### src/rtl/btn_debounce_pkg.sv
// Shared constants for the button conditioning path: clock rate, default timing, pin polarity.
package btn_debounce_pkg;

    localparam int   CLK_HZ              = 50_000_000;
    localparam int   DEBOUNCE_CYCLES_DEF = CLK_HZ / 50;  // 20 ms
    localparam int   LONG_CYCLES_DEF     = CLK_HZ;       // 1 s
    localparam int   CNT_W_DEF           = 20;
    localparam int   HOLD_W_DEF          = 26;
    localparam logic BTN_PRESSED         = 1'b0;

endpackage

### src/rtl/btn_debounce_sync_2ff.sv
// Two-flop synchroniser for asynchronous pins; output lags the pin by two clk edges.
// Reset value is parameterised so an idle pin does not look active coming out of reset.
module btn_debounce_sync_2ff #(
    parameter int   WIDTH   = 1,
    parameter logic RST_VAL = 1'b1
) (
    input  logic             clk_i,
    input  logic             rst_n_i,
    input  logic [WIDTH-1:0] d_i,
    output logic [WIDTH-1:0] q_o
);

    logic [WIDTH-1:0] s1_q;
    logic [WIDTH-1:0] s2_q;

    always_ff @(posedge clk_i or negedge rst_n_i) begin
        if (!rst_n_i) begin
            s1_q <= {WIDTH{RST_VAL}};
            s2_q <= {WIDTH{RST_VAL}};
        end else begin
            s1_q <= d_i;
            s2_q <= s1_q;
        end
    end

    assign q_o = s2_q;

endmodule

### src/rtl/btn_debounce.sv
// Debounces an active-low raw button into a level, press/release/long-press pulses and a direction toggle.
// Latency: pin change to pressed_o is 2 + DEBOUNCE_CYCLES edges; outputs are fire-and-forget pulses.
module btn_debounce
    import btn_debounce_pkg::*;
#(
    parameter int DEBOUNCE_CYCLES = DEBOUNCE_CYCLES_DEF,
    parameter int LONG_CYCLES     = LONG_CYCLES_DEF,
    parameter int CNT_W           = CNT_W_DEF,
    parameter int HOLD_W          = HOLD_W_DEF
) (
    input  logic clk_i,
    input  logic rst_n_i,
    input  logic btn_n_i,
    output logic pressed_o,
    output logic press_o,
    output logic release_o,
    output logic long_press_o,
    output logic dir_o
);

    localparam logic [CNT_W-1:0]  DB_LAST   = CNT_W'(DEBOUNCE_CYCLES - 1);
    localparam logic [HOLD_W-1:0] HOLD_MAX  = HOLD_W'(LONG_CYCLES);
    localparam logic [HOLD_W-1:0] HOLD_LAST = HOLD_W'(LONG_CYCLES - 1);

    logic btn_n_s;

    btn_debounce_sync_2ff #(
        .WIDTH   (1),
        .RST_VAL (1'b1)
    ) u_sync (
        .clk_i   (clk_i),
        .rst_n_i (rst_n_i),
        .d_i     (btn_n_i),
        .q_o     (btn_n_s)
    );

    logic              db_n_q, db_n_d;
    logic [CNT_W-1:0]  cnt_q, cnt_d;
    logic [HOLD_W-1:0] hold_q, hold_d;
    logic              press_q, press_d;
    logic              release_q, release_d;
    logic              long_q, long_d;
    logic              dir_q, dir_d;
    logic              flip, fall, rise;

    always_comb begin
        flip      = (btn_n_s != db_n_q) && (cnt_q == DB_LAST);
        fall      = flip && (db_n_q != BTN_PRESSED);
        rise      = flip && (db_n_q == BTN_PRESSED);
        db_n_d    = flip ? btn_n_s : db_n_q;
        press_d   = fall;
        release_d = rise;
        dir_d     = dir_q ^ fall;

        // Any return to the settled level restarts qualification.
        if ((btn_n_s == db_n_q) || flip) begin
            cnt_d = '0;
        end else begin
            cnt_d = cnt_q + CNT_W'(1);
        end

        // A release landing on the completing cycle suppresses long_press.
        hold_d = hold_q;
        long_d = 1'b0;
        if ((db_n_q != BTN_PRESSED) || rise) begin
            hold_d = '0;
        end else if (hold_q != HOLD_MAX) begin
            hold_d = hold_q + HOLD_W'(1);
            long_d = (hold_q == HOLD_LAST);
        end
    end

    always_ff @(posedge clk_i or negedge rst_n_i) begin
        if (!rst_n_i) begin
            db_n_q    <= 1'b1;
            cnt_q     <= '0;
            hold_q    <= '0;
            press_q   <= 1'b0;
            release_q <= 1'b0;
            long_q    <= 1'b0;
            dir_q     <= 1'b0;
        end else begin
            db_n_q    <= db_n_d;
            cnt_q     <= cnt_d;
            hold_q    <= hold_d;
            press_q   <= press_d;
            release_q <= release_d;
            long_q    <= long_d;
            dir_q     <= dir_d;
        end
    end

    assign pressed_o    = (db_n_q == BTN_PRESSED);
    assign press_o      = press_q;
    assign release_o    = release_q;
    assign long_press_o = long_q;
    assign dir_o        = dir_q;

endmodule

### config.mk
export PLATFORM = asap7
export DESIGN_NAME = btn_debounce
export DESIGN_NICKNAME = d
export VERILOG_FILES = /design/src/rtl/btn_debounce_pkg.sv /design/src/rtl/btn_debounce_sync_2ff.sv /design/src/rtl/btn_debounce.sv
export SDC_FILE = /design/constraint.sdc
export NUM_CORES = 1
export LEC_CHECK = 0
export ABC_AREA = 1
export BUFFER_PORTS_ARGS = -buffer_cell BUFx2_ASAP7_75t_R
export CAP_MARGIN = 25
export CORE_ASPECT_RATIO = 2
export CORE_MARGIN = 2.5
export CORE_UTILIZATION = 50
export CORNER = BC
export DETAILED_ROUTE_END_ITERATION = 10
export PLACE_DENSITY = 0.68
export SYNTH_ARGS = -nofsm -noshare
export SYNTH_HDL_FRONTEND = slang
export SYNTH_HIERARCHICAL = 1
export SYNTH_MINIMUM_KEEP_SIZE = 0
export SYNTH_SLANG_ARGS = --single-unit
### constraint.sdc
# times in ps, capacitances in fF
create_clock -name clk_i -period 290 [get_ports clk_i]
set_input_delay 43.5 -clock clk_i [delete_from_list [all_inputs] [get_ports clk_i]]
set_output_delay 43.5 -clock clk_i [all_outputs]
set_load 3 [all_outputs]
==> run summary, run 1 <==
Maximum number of pins on one net before global-route repair: 54
Net total in the final layout: 412
Number of placement rows: 51
Result of the run: finished clean
Power density over cell area: 5890 nW/um^2
Actual transition at the worst max-transition pin: 202 ps
Peak VDD IR: 3.29 mV
Count of max-cap constraint violations: 0
Fillers: 542
Unrepaired setup endpoints after global routing: no
Die area: 230 sq um
Aggregate negative setup slack: 0 ps
Kind of start point of the critical path: register
Remaining global-route overflow: 0
Final min period: 230 ps
Detailed Route WL: 799 um
Number of DRC markers in iteration 0: 57
Leakage dissipation: 25.4 nW
M3 Routed Length: 524 um
# diodes: 0
Final antenna-violating net count: 0
Fraction of registers with async set or reset after synthesis: 100%
Category of the most critical setup path: register to register
CP Buf/Inv Count: 2
Share of cells above drive strength 1: 24.6%
Max incr delay on CP: 55 ps
Length in cells of the worst reg-to-reg path: 7
Routed length on M2: 235 um
Overall power: 0.000329 W
Detailed-route wire length per cell: 1.56 um
Number of buffers inserted to repair setup after CTS: 0
Highest routed metal layer: M5
Final Slew Violations: 0
Minimum setup slack after placement: 65.7 ps
Area of the mapped netlist: 49.6 sq um
Number of global-route vias before repair: 2803
RR Endpoint: hold_q[0]
Top area cells in the synthesized netlist: DFFASRHQNx1, NOR2x1, NAND2x1
Number of hold violations in the final report: 0
Synth warn: 33
Most repeated library cell on the critical path: NAND2x2
Min-Delay Startpoint: btn_n_i
Final setup fails: 0
Count of input and output buffers: 7
H-Tree Level Count: 2
Global-route usage over all layers: 4.38%
Synth cell types: 29
Horiz. Die Dim: 12.0 um
Total iterations of the first detailed-routing run: 4
List of cells traversed by the critical path: NOR2x2 > NAND2x2 > INVx2 > NAND2x2 > OAI21x1 > BUFx3 > AOI211x1
Latest clock arrival within the worst-skew pair: 45 ps
Count of vias placed by the detailed router: 2809
Starting utilization of the core area: 51.7%
Timing startpoint of the critical path: cnt_q[0]
Worst-case clock buffer depth: 2
Quantity of gates resized following cts: 0
Worst-case clock skew: 3.57 ps
First-pass GRT wire length: 1.32 mm
Sink Count: 53
Hold-fix buffer count after cts: 1
Top Ports: 8
Required time worst endpoint: 321 ps
Floorplan core area: 95.9 sq um
DRC errors left: 0
Register bit count reported by yosys: 53
Total length of routed M4 wires: 25 um
Launching point of the worst reg2reg path: cnt_q[0]
Data arrival at the endpoint of the critical path: 261 ps
Tcrit/Tclk final: 79.2%
Cell type group with the largest total delay on the critical path: flip-flops
Top_reg_cell synth: DFFASRHQNx1
Cell accounting for the most synthesized area: DFFASRHQNx1
HPWL after DPL: 648 um
Hold/Removal Path Class: input port to register
Post-synth top area share: 40.5%
Clock slew seen by the registers of the worst setup and hold paths: 23 ps
RD Place Congestion: 0.545
Clock tree from TritonCTS: done
Die Height: 19.1 um
CTS Buf Count: 5
Reg2reg setup slack: 60 ps
Area growth from synthesis to layout: 12.4%
Number of vias per cell after detailed routing: 5.49
Final setup slack of the worst path: 60.4 ps
Synthesized area per cell: 0.144 sq um
Min-Delay Endpoint: u_sync/s1_q
Synth Instances: 344
Maximum clock rate: 4360 MHz
Most instantiated library cell after synthesis: DFFASRHQNx1
Standard cell with the maximum stage delay on the critical path: DFFASRHQNx1
Library cell used as clock root buffer: BUFx4
Max_slew headroom: 37.0%
Worst Setup End Kind: register
Share of synthesized area occupied by flip-flops and latches: 40.5%
Largest driver fanout on the critical path: 10
Commonest cells post-synth: DFFASRHQNx1, NOR2x1, NAND2x1
Count of cells along the worst hold path: 2
==> worst max-delay path by stage <==
stage | to | cells past startpoint
floorplan | hold_q[3] | 5
global placement | hold_q[0] | 7
detailed placement | hold_q[0] | 7
CTS | hold_q[0] | 7
global route | hold_q[0] | 7
finish | hold_q[0] | 7
==> area by class of cell <==
type                    instances  area (sq um)  share of cell area [%]
clock inverters                 3         0.262                   0.471
clock buffers                   5         0.510                   0.915
inverters                      49          2.23                    4.00
repair buffers                 11         0.846                    1.52
tie cells                      53          2.32                    4.16
well taps                     102          2.97                    5.33
multi-input cells             236          26.5                    47.6
flip-flops and latches         53          20.1                    36.0
==> report_power, final <==
part	switching, W	internal [W]	leakage, nW	total [W]
sequential	0.00000190	0.000159	5.43	0.000161
combinational	0.0000173	0.00000413	19.4	0.0000215
clock	0.0000972	0.0000490	0.576	0.000146
==> metal layers <==
layer	GRT usage, %	vias up
M1	-	1129
M2	6.89	1602
M3	11.8	67
M4	0.819	11
M5	1.13	0
M6	0	0
M7	0	-
==> flip-flops by register name, indices dropped and copies added (netlist names) <==
register	count
u_sync/q_o	1
press_o	1
hold_q	26
db_n_q	1
long_press_o	1
cnt_q	20
dir_o	1
release_o	1
u_sync/s1_q	1
==> stage by stage <==
| stage | hold WS [ps] | std cells | utilization [%] | cell area, sq um |
|---|---|---|---|---|
| finish | 6.49 | 512 | 58.1 | 55.8 |
| global route | 4.47 | 512 | 58.1 | 55.8 |
| detailed placement | 34.6 | 503 | 57.3 | 54.9 |
| floorplan | 17.7 | 395 | - | 51.9 |
| CTS | 5.45 | 512 | 58.1 | 55.8 |
| global placement | 34.8 | 503 | 57.3 | 54.9 |
==> logic make-up (layout without fill, tap and decap cells) <==
family | Yosys count | after routing | share of synthesized area (%)
xor gates and xnor gates | 15 | 15 | 4.85
other | 2 | 53 | 0.176
AOI/OAI and AO/OA | 33 | 33 | 7.52
and+or+nand+nor | 188 | 188 | 41.1
buffers and inverters | 53 | 68 | 5.88
DFF | 53 | 53 | 40.5
==> placed cells by master, fill, tap and decap left out, drive strengths merged, types with 2 or more instances in the layout <==
| cell type | netlist | routed |
|---|---|---|
| TIEHI | 2 | 53 |
| NOR2 | 67 | 67 |
| AND2 | 25 | 25 |
| XOR2 | 13 | 13 |
| NAND2 | 53 | 53 |
| AND3 | 15 | 15 |
| AO21 | 3 | 3 |
| XNOR2 | 2 | 2 |
| AOI21 | 14 | 14 |
| INV | 49 | 52 |
| OA21 | 6 | 6 |
| AND4 | 2 | 2 |
| OR2 | 2 | 2 |
| DFFASRHQN | 53 | 53 |
| NOR3 | 10 | 10 |
| BUF | 4 | 16 |
| OAI21 | 9 | 9 |
| NAND3 | 12 | 12 |
No activity file was read; power rests on OpenSTA's default activity.
==> inputs of run 2 (changes only) <==
clock period = 230 ps   (was 290 ps; I/O delays follow)
==> run summary, run 2 (same netlist as run 1, synthesis figures left out) <==
Final min period: 210 ps
Number of hold violations in the final report: 0
Most used cells in the layout excluding fill and tap cells: DFFASRHQNx1, TIEHIx1, NOR2x1
Data arrival at the endpoint of the critical path: 240 ps
Detailed Route WL: 803 um
Max incr delay on CP: 55 ps
Horiz. Die Dim: 12.0 um
Net total in the final layout: 417
Result of the run: finished clean
Die area: 230 sq um
Largest driver fanout on the critical path: 11
Leakage dissipation: 26.0 nW
Final Core Density: 58.7%
Power density over cell area: 7530 nW/um^2
Final antenna-violating net count: 0
Post-Place Cell Area: 55.3 sq um
Tcrit/Tclk final: 91.3%
Max_slew headroom: 60.2%
HPWL after DPL: 662 um
Unrepaired setup endpoints after global routing: no
RD Place Congestion: 0.568
Category of the most critical setup path: register to register
Global-route usage over all layers: 4.45%
Overall power: 0.000424 W
Detailed-route wire length per cell: 1.55 um
Library cell used as clock root buffer: BUFx4
Number of DRC markers in iteration 0: 42
H-Tree Level Count: 2
Share of cells above drive strength 1: 25.5%
Die Height: 19.1 um
Final Slew Violations: 0
Most flop-heavy register: hold_q
Top Ports: 8
Total length of routed M4 wires: 15 um
Number of global-route vias before repair: 2863
Count of vias placed by the detailed router: 2786
Most repeated library cell on the critical path: NAND2x2
Aggregate negative setup slack: 0 ps
Cell type group with the largest total delay on the critical path: flip-flops
Total iterations of the first detailed-routing run: 3
CTS Buf Count: 5
Hold/Removal Path Class: input port to async pin
Actual transition at the worst max-transition pin: 128 ps
# diodes: 0
DRC errors left: 0
Latest clock arrival within the worst-skew pair: 44 ps
Maximum clock rate: 4760 MHz
Remaining global-route overflow: 0
Final setup fails: 0
Number of placement rows: 51
Floorplan core area: 95.9 sq um
Post-route cell area: 56.3 sq um
Worst Setup End Kind: register
Sink Count: 53
Number of vias per cell after detailed routing: 5.39
Quantity of gates resized following cts: 0
Highest routed metal layer: M5
Worst-case clock skew: 2.82 ps
Maximum number of pins on one net before global-route repair: 37
Clock tree from TritonCTS: done
Regs by FF count: hold_q: 26 flops, cnt_q: 20 flops
First-pass GRT wire length: 1.34 mm
Count of max-cap constraint violations: 0
Largest register FFs: 26
Worst-case clock buffer depth: 2
Area growth from synthesis to layout: 13.5%
Count of input and output buffers: 7
Clock slew seen by the registers of the worst setup and hold paths: 22 ps
Kind of start point of the critical path: register
Number of buffers inserted to repair setup after CTS: 0
Fillers: 565
Standard cell with the maximum stage delay on the critical path: DFFASRHQNx1
Peak VDD IR: 3.75 mV
M3 Routed Length: 540 um
Starting utilization of the core area: 51.7%
Required time worst endpoint: 261 ps
Routed length on M2: 232 um
List of cells traversed by the critical path: NOR2x2 > NAND2x2 > INVx2 > NAND2x2 > OAI21x1 > BUFx3 > AOI21x1
CP Buf/Inv Count: 2
==> run 2: changes by cell type in the layout (fill, tap and decap cells not counted), sizes merged <==
cell,change
BUF,+6
INV,-1
==> run 2: per-stage QoR <==
stage	hold WS (ps)	instances	setup WS, ps
finish	10.3	517	20.0
global route	8.57	517	13.0
CTS	9.19	517	20.6
detailed placement	35.8	507	24.6
global placement	35.2	507	26.5
floorplan	8.71	395	34.9
==> run 2: power breakdown <==
group / internal, W / switching [W] / leakage, nW
combinational: 0.00000672 / 0.0000223 / 19.9
sequential: 0.000200 / 0.00000245 / 5.43
clock: 0.0000774 / 0.000115 / 0.647
==> run 2: layout make-up <==
cell class | instances | area (sq um) | area share [%]
Multi-Input combinational cell | 236 | 26.5 | 47.1
Tap cell | 102 | 2.97 | 5.28
Clock buffer | 6 | 0.685 | 1.22
Timing Repair Buffer | 16 | 1.33 | 2.36
Sequential cell | 53 | 20.1 | 35.7
Tie cell | 53 | 2.32 | 4.12
Clock inverter | 2 | 0.160 | 0.285
Inverter | 49 | 2.23 | 3.96
==> run 2: path summary, 6_finish.rpt <==
kind | end | from | cells past startpoint | slack [ps]
worst max-delay path | hold_q[7] | cnt_q[0] | 7 | 20
min in group clk_i | u_sync/s1_q | btn_n_i | 3 | 11
worst min register to register | u_sync/q_o | u_sync/s1_q | 1 | 35
worst max register to register | hold_q[7] | cnt_q[0] | 7 | 20
worst min-delay path | cnt_q[1] | rst_n_i | 1 | 10
max in group asynchronous | hold_q[8] | rst_n_i | 2 | 154
==> run 2: timing repair <==
action / CTS / global route
hold buffers: 2 / 0
setup endpoints to repair: 0 / 0
hold endpoints to repair: 1 / 0
==> run 2: metal layers <==
| metal | up-vias | GRT usage (%) |
|---|---|---|
| M5 | 0 | 1.18 |
| M1 | 1139 | - |
| M3 | 33 | 12.1 |
| M6 | 0 | 0 |
| M4 | 11 | 0.802 |
| M7 | - | 0 |
| M2 | 1603 | 6.79 |
